==> src/rtl/vga_pkg.sv <==
// rtl/vga_pkg.sv - shared constants and types for the VGA tile renderer
//
// Contents:
//   H_ACTIVE, V_ACTIVE        visible screen size in pixels
//   RGB_R, RGB_G, RGB_B       bit positions inside an {R,G,B} triplet
//   DEF_TILE_SHIFT            default log2 of the tile edge in screen pixels
//   DEF_GLYPH_SHIFT           default log2 of the glyph edge in glyph pixels
//   color_sel_e               source chosen for an output pixel
package vga_pkg;

    localparam int H_ACTIVE = 640;
    localparam int V_ACTIVE = 480;

    localparam int RGB_R = 2;
    localparam int RGB_G = 1;
    localparam int RGB_B = 0;

    localparam int DEF_TILE_SHIFT  = 5;
    localparam int DEF_GLYPH_SHIFT = 4;

    typedef enum logic [1:0] {
        SEL_BLANK,
        SEL_TEST,
        SEL_BG,
        SEL_GLYPH
    } color_sel_e;

endpackage

==> src/rtl/vga_blink_timer.sv <==
// rtl/vga_blink_timer.sv - frame-start detect, blink phase generator and render-mode latch
//
// Ports:
//   clk, rst_n       clock, asynchronous active-low reset
//   pix_en           pixel enable; a frame start only counts on an enabled step
//   active, col, row timing-generator pixel; frame start is the first visible pixel (0,0)
//   mode             live render-mode input, captured only at frame start
//   mode_latched     render mode in force for the current frame
//   blink_phase      toggles every BLINK_FRAMES frame starts
module vga_blink_timer
    import vga_pkg::*;
#(
    parameter int BLINK_FRAMES = 30
) (
    input  logic       clk,
    input  logic       rst_n,
    input  logic       pix_en,
    input  logic       active,
    input  logic [9:0] col,
    input  logic [8:0] row,
    input  logic       mode,
    output logic       mode_latched,
    output logic       blink_phase
);

    localparam int CNT_W = (BLINK_FRAMES > 1) ? $clog2(BLINK_FRAMES) : 1;

    logic [CNT_W-1:0] frame_cnt_q, frame_cnt_d;
    logic             phase_q, phase_d;
    logic             mode_q, mode_d;
    logic             frame_start;

    always_comb begin
        frame_start = pix_en && active && (col == '0) && (row == '0);
        frame_cnt_d = frame_cnt_q;
        phase_d     = phase_q;
        mode_d      = mode_q;
        if (frame_start) begin
            mode_d = mode;
            if (frame_cnt_q == CNT_W'(BLINK_FRAMES - 1)) begin
                frame_cnt_d = '0;
                phase_d     = ~phase_q;
            end else begin
                frame_cnt_d = frame_cnt_q + CNT_W'(1);
            end
        end
    end

    always_ff @(posedge clk or negedge rst_n) begin
        if (!rst_n) begin
            frame_cnt_q <= '0;
            phase_q     <= 1'b0;
            mode_q      <= 1'b0;
        end else begin
            frame_cnt_q <= frame_cnt_d;
            phase_q     <= phase_d;
            mode_q      <= mode_d;
        end
    end

    assign mode_latched = mode_q;
    assign blink_phase  = phase_q;

endmodule

==> src/rtl/vga_tile_renderer.sv <==
// rtl/vga_tile_renderer.sv - three-stage tile/glyph renderer from VGA timing to RGB/sync pins
//
// Ports:
//   clk, reset          clock, asynchronous active-low reset
//   pix_en              pixel enable; every pipeline register advances only when high
//   active, col, row    timing-generator visibility and pixel position
//   hsync_in, vsync_in  timing-generator syncs, delayed to line up with R/G/B
//   mode, test_rgb      frame-latched render mode (0 = fill with test_rgb)
//   bg_rgb              colour outside the map and for blinked-off tiles
//   map_addr/rd_en/data tile-map RAM port; data {blink, glyph_idx} one clk after read
//   glyph_addr/rd_en/data glyph RAM port; address {glyph_idx, glyph_row}, data row of triplets
//   R, G, B             registered colour, 3 pix_en steps after the input sample
//   hSync, vSync        registered syncs aligned with R/G/B
//   blink_phase         current blink half-period
module vga_tile_renderer
    import vga_pkg::*;
#(
    parameter int   TILE_SHIFT   = DEF_TILE_SHIFT,
    parameter int   GLYPH_SHIFT  = DEF_GLYPH_SHIFT,
    parameter int   MAP_COLS     = H_ACTIVE >> DEF_TILE_SHIFT,
    parameter int   MAP_ROWS     = V_ACTIVE >> DEF_TILE_SHIFT,
    parameter int   MAP_AW       = 9,
    parameter int   IDX_W        = 6,
    parameter int   BLINK_FRAMES = 30,
    parameter logic SYNC_IDLE    = 1'b1
) (
    input  logic                          clk,
    input  logic                          reset,
    input  logic                          pix_en,
    input  logic                          active,
    input  logic [9:0]                    col,
    input  logic [8:0]                    row,
    input  logic                          hsync_in,
    input  logic                          vsync_in,
    input  logic                          mode,
    input  logic [2:0]                    test_rgb,
    input  logic [2:0]                    bg_rgb,
    output logic [MAP_AW-1:0]             map_addr,
    output logic                          map_rd_en,
    input  logic [IDX_W:0]                map_data,
    output logic [IDX_W+GLYPH_SHIFT-1:0]  glyph_addr,
    output logic                          glyph_rd_en,
    input  logic [(3<<GLYPH_SHIFT)-1:0]   glyph_data,
    output logic                          R,
    output logic                          G,
    output logic                          B,
    output logic                          hSync,
    output logic                          vSync,
    output logic                          blink_phase
);

    localparam int GLYPH_PIX = 1 << GLYPH_SHIFT;
    localparam int GLYPH_W   = 3 * GLYPH_PIX;
    localparam int TX_W      = 10 - TILE_SHIFT;
    localparam int TY_W      = 9 - TILE_SHIFT;

    typedef struct packed {
        logic                   active;
        logic                   in_map;
        logic [GLYPH_SHIFT-1:0] gx;
        logic [GLYPH_SHIFT-1:0] gy;
        logic                   hs;
        logic                   vs;
    } stage1_t;

    typedef struct packed {
        logic                   active;
        logic                   in_map;
        logic                   blink;
        logic [GLYPH_SHIFT-1:0] gx;
        logic                   hs;
        logic                   vs;
    } stage2_t;

    localparam stage1_t S1_RST = '{active: 1'b0, in_map: 1'b0, gx: '0, gy: '0,
                                   hs: SYNC_IDLE, vs: SYNC_IDLE};
    localparam stage2_t S2_RST = '{active: 1'b0, in_map: 1'b0, blink: 1'b0, gx: '0,
                                   hs: SYNC_IDLE, vs: SYNC_IDLE};

    logic [TX_W-1:0]        tile_x;
    logic [TY_W-1:0]        tile_y;
    logic [GLYPH_SHIFT-1:0] gx;
    logic [GLYPH_SHIFT-1:0] gy;
    logic                   in_map;

    stage1_t    s1_q, s1_d;
    stage2_t    s2_q, s2_d;
    logic [2:0] rgb_q, rgb_d;
    logic       hs_q, hs_d;
    logic       vs_q, vs_d;

    logic       mode_latched;
    logic [2:0] glyph_rgb;
    logic [2:0] pixel_rgb;
    color_sel_e sel;

    // Tile coordinates use the whole position; the glyph pixel is the upper
    // GLYPH_SHIFT bits of the in-tile offset, so each glyph pixel covers a
    // 2^(TILE_SHIFT-GLYPH_SHIFT) square of screen pixels.
    assign tile_x = TX_W'(col >> TILE_SHIFT);
    assign tile_y = TY_W'(row >> TILE_SHIFT);
    assign gx     = col[TILE_SHIFT-1 -: GLYPH_SHIFT];
    assign gy     = row[TILE_SHIFT-1 -: GLYPH_SHIFT];
    assign in_map = (32'(tile_x) < MAP_COLS) && (32'(tile_y) < MAP_ROWS);

    assign map_addr    = MAP_AW'(32'(tile_y) * 32'(MAP_COLS) + 32'(tile_x));
    assign map_rd_en   = pix_en;
    assign glyph_addr  = {map_data[IDX_W-1:0], s1_q.gy};
    assign glyph_rd_en = pix_en;

    vga_blink_timer #(
        .BLINK_FRAMES (BLINK_FRAMES)
    ) u_blink_timer (
        .clk          (clk),
        .rst_n        (reset),
        .pix_en       (pix_en),
        .active       (active),
        .col          (col),
        .row          (row),
        .mode         (mode),
        .mode_latched (mode_latched),
        .blink_phase  (blink_phase)
    );

    // Stage 3 colour choice; glyph pixel 0 sits in the most significant triplet.
    always_comb begin
        glyph_rgb = '0;
        for (int i = 0; i < GLYPH_PIX; i++) begin
            if (s2_q.gx == GLYPH_SHIFT'(i)) begin
                glyph_rgb = glyph_data[GLYPH_W-1-3*i -: 3];
            end
        end

        if (!s2_q.active) begin
            sel = SEL_BLANK;
        end else if (!mode_latched) begin
            sel = SEL_TEST;
        end else if (!s2_q.in_map) begin
            sel = SEL_BG;
        end else if (s2_q.blink && blink_phase) begin
            sel = SEL_BG;
        end else begin
            sel = SEL_GLYPH;
        end

        unique case (sel)
            SEL_BLANK: pixel_rgb = 3'b000;
            SEL_TEST:  pixel_rgb = test_rgb;
            SEL_BG:    pixel_rgb = bg_rgb;
            SEL_GLYPH: pixel_rgb = glyph_rgb;
            default:   pixel_rgb = 3'b000;
        endcase
    end

    // RAM outputs hold between enabled reads, so stage 2 and 3 may consume
    // them on any later enabled step regardless of how sparse pix_en is.
    always_comb begin
        s1_d  = s1_q;
        s2_d  = s2_q;
        rgb_d = rgb_q;
        hs_d  = hs_q;
        vs_d  = vs_q;
        if (pix_en) begin
            s1_d  = '{active: active, in_map: in_map, gx: gx, gy: gy,
                      hs: hsync_in, vs: vsync_in};
            s2_d  = '{active: s1_q.active, in_map: s1_q.in_map, blink: map_data[IDX_W],
                      gx: s1_q.gx, hs: s1_q.hs, vs: s1_q.vs};
            rgb_d = pixel_rgb;
            hs_d  = s2_q.hs;
            vs_d  = s2_q.vs;
        end
    end

    always_ff @(posedge clk or negedge reset) begin
        if (!reset) begin
            s1_q  <= S1_RST;
            s2_q  <= S2_RST;
            rgb_q <= 3'b000;
            hs_q  <= SYNC_IDLE;
            vs_q  <= SYNC_IDLE;
        end else begin
            s1_q  <= s1_d;
            s2_q  <= s2_d;
            rgb_q <= rgb_d;
            hs_q  <= hs_d;
            vs_q  <= vs_d;
        end
    end

    assign R     = rgb_q[RGB_R];
    assign G     = rgb_q[RGB_G];
    assign B     = rgb_q[RGB_B];
    assign hSync = hs_q;
    assign vSync = vs_q;

endmodule

==> config.mk <==
export PLATFORM = asap7
export DESIGN_NAME = vga_tile_renderer
export DESIGN_NICKNAME = d
export VERILOG_FILES = /design/src/rtl/vga_pkg.sv /design/src/rtl/vga_blink_timer.sv /design/src/rtl/vga_tile_renderer.sv
export SDC_FILE = /design/constraint.sdc
export NUM_CORES = 1
export LEC_CHECK = 0
export ABC_AREA = 1
export BUFFER_PORTS_ARGS = -buffer_cell BUFx4_ASAP7_75t_R
export CAP_MARGIN = 10
export CORE_AREA = 1 1 10 10.2
export CORNER = TC
export DETAILED_ROUTE_END_ITERATION = 16
export DIE_AREA = 0 0 11 11.2
export MAX_ROUTING_LAYER = M5
export PLACE_DENSITY = 0.79
export SLEW_MARGIN = 10
export SYNTH_ARGS = -nofsm -noshare
export SYNTH_HDL_FRONTEND = slang
export SYNTH_SLANG_ARGS = --single-unit
==> constraint.sdc <==
# times in ps, capacitances in fF
create_clock -name clk -period 410 [get_ports clk]
set_clock_uncertainty 15 [all_clocks]
set_input_delay 0 -clock clk [delete_from_list [all_inputs] [get_ports clk]]
set_output_delay 0 -clock clk [all_outputs]
set_load 1 [all_outputs]
Word-level counts from Yosys, hierarchy flattened:

Cells that the tools add are included.

* register bits after elaboration: 33
* bits in latches: 0
* RAM bits: 0
* ROM bits: 0
* input port bits: 87
* output and inout bits: 27
* logic and storage cells: 75
* memories kept: 0

* add/sub/neg operators: 2
* $mul: 1
* divide/modulo/power cells: 0
* magnitude comparators: 2
* equal/unequal tests: 19
* shifts and indexed selects: 0
* mux-type cells: 22
* bitwise gates (word level): 1
* reductions and logical operators: 10

Operators by type and width (count)
* 3-bit 2-to-1 mux: 16
* 4-bit equality test (second input constant): 8
* 4-bit by 3-bit equality test with 1-bit output (second input constant): 4
* 3-bit one-hot mux with 4 select lines: 1
* 10-bit zero test: 1
* 9-bit by 5-bit adder with 9-bit output: 1
* 9-bit zero test: 1
* 4-bit by 2-bit equality test with 1-bit output (second input constant): 2
* 4-bit by 3-bit multiplier with 7-bit output (second input constant): 1
* 5-bit by 1-bit adder with 5-bit output (second input constant): 1
* 5-bit equality test (second input constant): 1
* 1-bit logical AND: 5
* 5-bit < comparator (second input constant): 1
* 5-bit 2-to-1 mux: 1
* 2-bit equality test (second input constant): 2
* 4-bit by 1-bit equality test with 1-bit output (second input constant): 1
* 4-bit zero test: 1
* 4-bit < comparator (second input constant): 1
* 2-bit 2-to-1 mux: 2
* 2-bit by 1-bit equality test with 1-bit output (second input constant): 1
* 2-bit zero test: 1
* 1-bit 2-to-1 mux: 2
* 2-bit AND reduction: 1
* 1-bit NOT: 1

Longest topological paths before layout:

Gate-level depths: netlist (run 1).

* depth after elaboration: 18
* mapped depth: 11
* depth with buffers taken out: 11

Cells and area by module:

Synthesis (run 1) repeated with hierarchy kept, for this count alone.

* cell total of the unflattened synthesis: 327
* area, all modules: 42.005 µm²

Modules (own cells, without submodules)
* vga_tile_renderer: times used 1, cells an instance 262, area an instance 32.411 µm²
* vga_blink_timer: times used 1, cells an instance 65, area an instance 9.594 µm²

Worst setup path before layout (run 1):

No wires, ideal clock.

* path kind: flip-flop to flip-flop
* from: register s2_q[2] (netlist bit)
* to: register rgb_q[1]
* library setup time: 24.0 ps
* arrival time: 254.2 ps
* data required time: 371.0 ps
* path slack: 116.8 ps
* cell stages (with the launch flop): 12
* buffers on the path: 0
* cells stage by stage: DFFASRHQNx1 -> INVx4 -> NAND2x2 -> NOR2x2 -> INVx3 -> OA21x2 -> OAI21x1 -> NAND2x1 -> AOI21x1 -> AOI21x1 -> OAI21x1 -> AOI21x1

* cells in the longest elaborated chain, start to end: 18
* elaborated cells on any way between the ends: 33
* classes of those cells: 15 x eq/ne; 17 x mux; 1 x reduce/logical

RTL lines
* from (decl): line vga_tile_renderer.sv:87 `stage2_t s2_q, s2_d;`
* from (signal assigned): line vga_tile_renderer.sv:177 `s2_q <= S2_RST;`
* from (signal assigned): line vga_tile_renderer.sv:183 `s2_q <= s2_d;`
* 4-bit zero test: line vga_tile_renderer.sv:129 `if (s2_q.gx == GLYPH_SHIFT'(i)) begin`
* 3-bit 2-to-1 mux (15 in a row): line vga_tile_renderer.sv:129
* 3-bit 2-to-1 mux *: line vga_tile_renderer.sv:129
* 3-bit one-hot mux with 4 select lines *: line vga_tile_renderer.sv:146 `unique case (sel)`
* to (signal assigned): line vga_tile_renderer.sv:184 `rgb_q <= rgb_d;`
* to (decl): line vga_tile_renderer.sv:88 `logic [2:0] rgb_q, rgb_d;`

Every way passes the cells marked *; elsewhere a longest branch is shown, timed or not.
A chain may end at the register's enable or synchronous reset.

Final worst setup path (run 1):

* from: register s2_q[4] (netlist bit)
* to: register rgb_q[1]

Same word-level chain as after synthesis.

==> impl_metrics.csv, run 1 <==
group,metric,value,unit
global_routing,grt_overflow,0,
cts,cts_sinks,33,
timing,max-slew-margin-rel,0.520,
placed_design,routabilityCongestion,0.584,
yosys,yosys-top-cells-area,"DFFASRHQNx1, NOR2x1, AO21x1, INVx1, NOR3x1",
yosys,synth-main-ff-cell,"DFFASRHQNx1",
run,max_cap_viol_count,0,
status,status,"complete, but fails checks",
floorplan,io_pins,114,
cts,clk_pin_slew,30,ps
placed_design,placed_cells,497,
yosys,synth.largest_area_cell,"DFFASRHQNx1",
routing,vias_per_cell,5.62,
timing,worst_slew_pin_slew,153,ps
routing,num_vias,3239,
placed_design,port_buffers,101,
placed_design,dp.final_hpwl,680,µm
routing,routed_wl,879,µm
routing,drt_pass1_iterations,4,
min_path,hp-class,"input pin to output port",
yosys,synth_seq_cells,33,
finish,area_growth_syn_to_layout,46.7,%
finish,antenna_cells,0,
cts,cts_tree,"done",
finish,final_cell_area,56.9,µm²
global_routing,grt_pass1_vias,3272,
yosys,yosysMostFrequentCell,"INVx1",
yosys,synth-seq-area-share,0.323,
timing,hold_slack,-0.232,ps
finish,final_nets,598,
cts,root_buffer,"BUFx2",
yosys,synthTopCellsByCount,"INVx1, NOR2x1, DFFASRHQNx1",
floorplan,core_region_area,79.9,µm²
timing,slew_violations,0,
pwr,peakVddDrop,1.61,mV
floorplan,dieHeight,11.2,µm
timing,hold_viol,1,
global_routing,grt_max_degree,36,
routing,drc,0,
cts,h-tree-depth,2,
cts,clk-insertion-delay-late,51,ps
worst_setup_path,worst-setup-path-type,"register to register",
worst_setup_path,crit_start,"s2_q[4]",
yosys,avgSynthCellArea,0.122,µm²
yosys,synthesis.yosys.warnings,1,
yosys,synthCells,318,
yosys,async_reset_ff_frac,1.00,
cts,post_cts_resize_count,0,
finish,fin_cells,576,
yosys,synth_top_area_share,0.323,
finish,nFillCells,410,
floorplan,fp-row-count,33,
routing,drt-initial-drc-count,75,
pwr,powerDensity,4970,nW/µm²
timing,rsz0062_at_grt,"no",
worst_setup_path,worst-path-max-fanout,6,
timing,tns,0,ps
global_routing,grt_util_all_layers,0.117,
routing,wl_per_cell,1.53,µm
cts,numCtsBuffers,5,
worst_setup_path,crit_arrival,366,ps
floorplan,dieArea,123,µm²
cts,clockBufferDepth,2,
pwr,power.total,0.283,mW
pwr,p_leak,44.0,nW
routing,wl_m2,350,µm
floorplan,start_util,0.485,
routing,wl_m4,100,µm
worst_setup_path,cp-start-kind,"register",
timing,fin_crit_sh,0.846,
yosys,synth_cell_types,34,
routing,detail-route-antenna-nets,0,
status,violations,"negative hold slack",
finish,drive_gt1_frac,0.443,
timing,max_clock_freq,2880,MHz
global_routing,grt_pass1_wl,1460,µm
min_path,hp-start,"map_data[1]",
routing,dr_wl_m3,396,µm
worst_setup_path,endpoint_kind,"register",
floorplan,die_x,11,µm
placed_design,place_area,50.8,µm²
timing,fin_crit,347,ps
timing,setup_viol,0,
yosys,synth_area,38.8,µm²
worst_setup_path,crit-reg2reg-launch,"s2_q[4]",
worst_setup_path,required,429,ps
[path summary, 6_finish.rpt]
| kind | to | slack, ps | cells past startpoint |
|---|---|---|---|
| worst max-delay path | rgb_q[1] | 63 | 13 |
| worst min-delay path | glyph_addr[5] | -0.2 | 1 |
| worst max register to register | rgb_q[1] | 63 | 13 |
| worst min register to register | u_blink_timer.frame_cnt_q[4] | 42 | 1 |
| max in group asynchronous | s1_q[1] | 296 | 4 |
| min in group asynchronous | s2_q[7] | 10 | 4 |
[power by group]
group | leakage [nW] | switching (mW) | internal (mW) | total, mW
combinational | 37.2 | 0.0567 | 0.0674 | 0.124
clock | 1.13 | 0.0314 | 0.0388 | 0.0702
sequential | 5.66 | 0.00761 | 0.0809 | 0.0885
total | 44.0 | 0.0957 | 0.187 | 0.283
[cells in the final DEF, fill, tap and decap left out]
master / netlist / final
AND2x2: 9 / 9
AND3x1: 9 / 9
AND4x1: 1 / 1
AND5x1: 1 / 1
AND5x2: 1 / 1
AO21x1: 30 / 30
AO221x1: 4 / 4
AO32x1: 1 / 1
AOI211x1: 2 / 2
AOI21x1: 14 / 14
AOI22x1: 2 / 2
BUFx10: 0 / 1
BUFx2: 20 / 76
BUFx3: 0 / 1
BUFx4: 0 / 101
BUFx8: 0 / 2
DFFASRHQNx1: 33 / 33
FAx1: 2 / 2
INVx1: 57 / 57
INVx2: 1 / 1
INVx3: 1 / 1
INVx4: 2 / 2
NAND2x1: 11 / 11
NAND2x2: 6 / 6
NAND3x1: 3 / 3
NOR2x1: 50 / 50
NOR2x2: 1 / 1
NOR3x1: 11 / 11
OA211x2: 1 / 1
OA21x2: 11 / 11
OAI21x1: 9 / 9
OR2x2: 3 / 3
OR3x1: 8 / 8
OR4x1: 3 / 3
TIEHIx1: 1 / 33
XNOR2x2: 2 / 2
XOR2x2: 7 / 7
[cell families after synthesis]
logic type	share of synthesized area
AND/OR/NAND/NOR	0.308
buffers and inverters	0.117
AO/OA/AOI/OAI	0.203
flip-flops	0.323
XOR/XNOR	0.0372
adder cells (fa/ha/maj)	0.0105
other	0.00113
[routing by layer]
| layer | part of all wire | global-route usage | up-vias |
|---|---|---|---|
| M2 | 0.40 | 0.210 | 1646 |
| M1 | - | - | 1349 |
| M3 | 0.45 | 0.171 | 200 |
| M6 | 0 | - | 0 |
| M4 | 0.11 | 0.0370 | 44 |
| M5 | 0.035 | 0.0196 | 0 |
| M7 | 0 | - | - |
[critical path, stage by stage, from the launching register on]
cell	delay, ps
DFFASRHQNx1	86
INVx2	24
NAND2x2	30
NOR2x2	28
INVx3	12
OA21x2	23
OAI21x1	11
NAND2x1	13
AOI21x1	11
AOI21x1	14
OAI21x1	10
BUFx2	20
AOI21x1	11
BUFx2	20
[sequential cells by signal, summed over array words and instances (netlist names)]
name	cells
vSync	1
glyph_addr	4
hSync	1
s1_q	8
rgb_q	3
u_blink_timer.blink_phase	1
s2_q	9
u_blink_timer.frame_cnt_q	5
u_blink_timer.mode_latched	1
[cell type report]
| class | instances | area (µm²) | area share |
|---|---|---|---|
| clock buffer | 8 | 0.919 | 0.0162 |
| sequential | 33 | 12.5 | 0.220 |
| timing repair buffer | 173 | 15.6 | 0.274 |
| multi-input combinational | 202 | 21.7 | 0.382 |
| inverter | 61 | 2.80 | 0.0492 |
| tie | 33 | 1.44 | 0.0254 |
| tap | 66 | 1.92 | 0.0338 |
[what timing repair did]
action / CTS / global route
hold buffers: 71 / 0
setup buffers: 0 / 0
hold endpoints to repair: 59 / 0
endpoints found under the setup margin: 0 / 0
[stage by stage]
step	util	worst slack [ps]	hold slack [ps]
after floorplan	-	117	-41.7
after global placement	0.636	104	-15.0
after detailed placement	0.636	99.1	-15.0
after CTS	0.712	64.5	0.0177
after global routing	0.712	51.2	0.0707
final	0.712	63.1	-0.232
No activity file was read; power rests on OpenSTA's default activity.
==> run 2: changes to the inputs <==
Settings changed: CORE_AREA 1 1 10 10.2 to 1 1 10.3 10.5, DIE_AREA 0 0 11 11.2 to 0 0 11.3 11.5, PLACE_DENSITY 0.79 to 0.77.
Clock period 410 ps to 310 ps, I/O delays scaled along.
==> run 2 against run 1 <==
The flow still finishes with violations (negative hold slack). Sequential share of layout area fell by 1.1 points. Worst hold slack worse by 0.050 ps. Maximum frequency is 13% higher. Final cell count up 7.5%. Combinational power grew 43%. Highest routed layer unchanged.
==> impl_metrics.csv, run 2 (synthesized netlist as in run 1, its figures left out) <==
group,metric,value,unit
floorplan,dieHeight,11.5,µm
placed_design,routabilityCongestion,0.571,
timing,max-slew-margin-rel,0.511,
global_routing,grt_max_degree,34,
floorplan,core_region_area,84.8,µm²
timing,fin_crit_sh,0.987,
cts,clk-insertion-delay-late,54,ps
placed_design,port_buffers,101,
finish,drive_gt1_frac,0.485,
timing,max_clock_freq,3270,MHz
floorplan,start_util,0.457,
finish,final_cell_area,59.7,µm²
routing,num_vias,3511,
timing,setup_viol,0,
floorplan,io_pins,114,
timing,hold_slack,-0.282,ps
pwr,peakVddDrop,2.00,mV
cts,h-tree-depth,2,
cts,clockBufferDepth,2,
finish,antenna_cells,0,
worst_setup_path,cp_cell_sequence,"NAND2x1 -> OR3x1 -> NAND3x1 -> OAI21x1 -> AOI21x1 -> OAI21x1 -> AOI21x1 -> OAI21x1 -> AOI21x1",
finish,final_nets,639,
worst_setup_path,crit_arrival,327,ps
timing,timing.final.ws_setup,4.13,ps
worst_setup_path,worst_path_max_delay_cell,"DFFASRHQNx1",
routing,vias_per_cell,5.67,
cts,post_cts_resize_count,0,
worst_setup_path,crit_buf_inv,0,
routing,drt-initial-drc-count,50,
timing,worst_slew_pin_slew,156,ps
timing,slew_violations,0,
worst_setup_path,rr_worst_depth,9,
routing,drt_pass1_iterations,4,
min_path,hp-class,"input pin to output port",
cts,numCtsBuffers,5,
placed_design,place_area,51.1,µm²
min_path,min_delay_path_depth,1,
finish,top_regs,"s2_q (9), s1_q (8), u_blink_timer.frame_cnt_q (5)",
timing,tns,0,ps
finish,largest_reg_flops,9,
cts,root_buffer,"BUFx2",
finish,top_register,"s2_q",
timing,fin_crit,306,ps
routing,drc,0,
routing,detail-route-antenna-nets,0,
timing,hold_viol,3,
floorplan,fp-row-count,34,
run,max_cap_viol_count,0,
global_routing,grt_pass1_vias,3443,
global_routing,grt_pass1_wl,1540,µm
worst_setup_path,cp-start-kind,"register",
worst_setup_path,worst-setup-path-type,"register to register",
finish,area_growth_syn_to_layout,54.1,%
status,violations,"negative hold slack",
cts,clk_pin_slew,35,ps
placed_design,dp.final_hpwl,682,µm
routing,routed_wl,954,µm
pwr,powerDensity,6070,nW/µm²
floorplan,dieArea,130,µm²
finish,fin_util,0.705,
worst_setup_path,required,331,ps
worst_setup_path,slowest_delay,92,ps
cts,cts_sinks,33,
worst_setup_path,cp.depth,9,
worst_setup_path,endpoint_kind,"register",
worst_setup_path,cpLargestDelayFamily,"simple AND/OR/NAND/NOR gates",
routing,wl_per_cell,1.54,µm
global_routing,grt_overflow,0,
pwr,p_leak,47.1,nW
global_routing,grt_util_all_layers,0.118,
cts,cts_tree,"done",
timing,rsz0062_at_grt,"yes",
placed_design,dp_slack,-0.387,ps
worst_setup_path,worst-path-max-fanout,5,
status,status,"complete, but fails checks",
finish,layout_common_cells,"BUFx2, BUFx4, INVx1",
floorplan,die_x,11.3,µm
finish,mostFrequentLayoutCell,"BUFx2",
[run 2: routing by layer]
layer / global-route usage / routed length (µm)
M2: 0.204 / 353
M7: - / 0
M3: 0.176 / 447
M4: 0.0313 / 108
M5: 0.0317 / 44
M6: - / 0
[run 2: cell type report]
type | count | area, µm²
clock inverters | 3 | 0.262
flip-flops and latches | 33 | 12.5
tie cells | 33 | 1.44
fillers | 421 | 25.0
clock buffers | 5 | 0.365
well taps | 68 | 1.98
multi-input cells | 202 | 21.7
inverters | 61 | 2.80
repair buffers | 214 | 18.7
[run 2: worst reg2reg max path, stage by stage, from the launching register on]
cell and delay, ps:
DFFASRHQNx1 92, NAND2x1 42, OR3x1 41, NAND3x1 21
OAI21x1 12, AOI21x1 15, OAI21x1 13, AOI21x1 14
OAI21x1 12, AOI21x1 12
[run 2: what timing repair did]
action	4_1_cts	5_1_grt
endpoints found under the setup margin	1	3
hold endpoints to repair	56	0
pin swaps	1	3
setup buffers	2	4
hold buffers	103	0
[run 2: path summary, 6_finish.rpt]
| path | startpoint | to | slack, ps |
|---|---|---|---|
| worst max-delay path | s2_q[2] | rgb_q[2] | 4 |
| worst min-delay path | map_data[5] | glyph_addr[9] | -0.3 |
| worst max register to register | s2_q[2] | rgb_q[2] | 4 |
| worst min register to register | u_blink_timer.frame_cnt_q[4] | u_blink_timer.frame_cnt_q[4] | 41 |
| max in group asynchronous | reset | s1_q[1] | 198 |
| min in group asynchronous | reset | u_blink_timer.frame_cnt_q[3] | 5 |
[run 2: report_power, final]
part | switching, mW | internal [mW] | total (mW)
sequential | 0.00834 | 0.107 | 0.115
combinational | 0.0793 | 0.0977 | 0.177
clock | 0.0493 | 0.0211 | 0.0704
[run 2: metrics by stage]
step                      cells  power (mW)
after global routing        619       0.376
after floorplan             350       0.217
final                       619       0.363
after detailed placement    502       0.268
after CTS                   615       0.361
after global placement      502       0.266
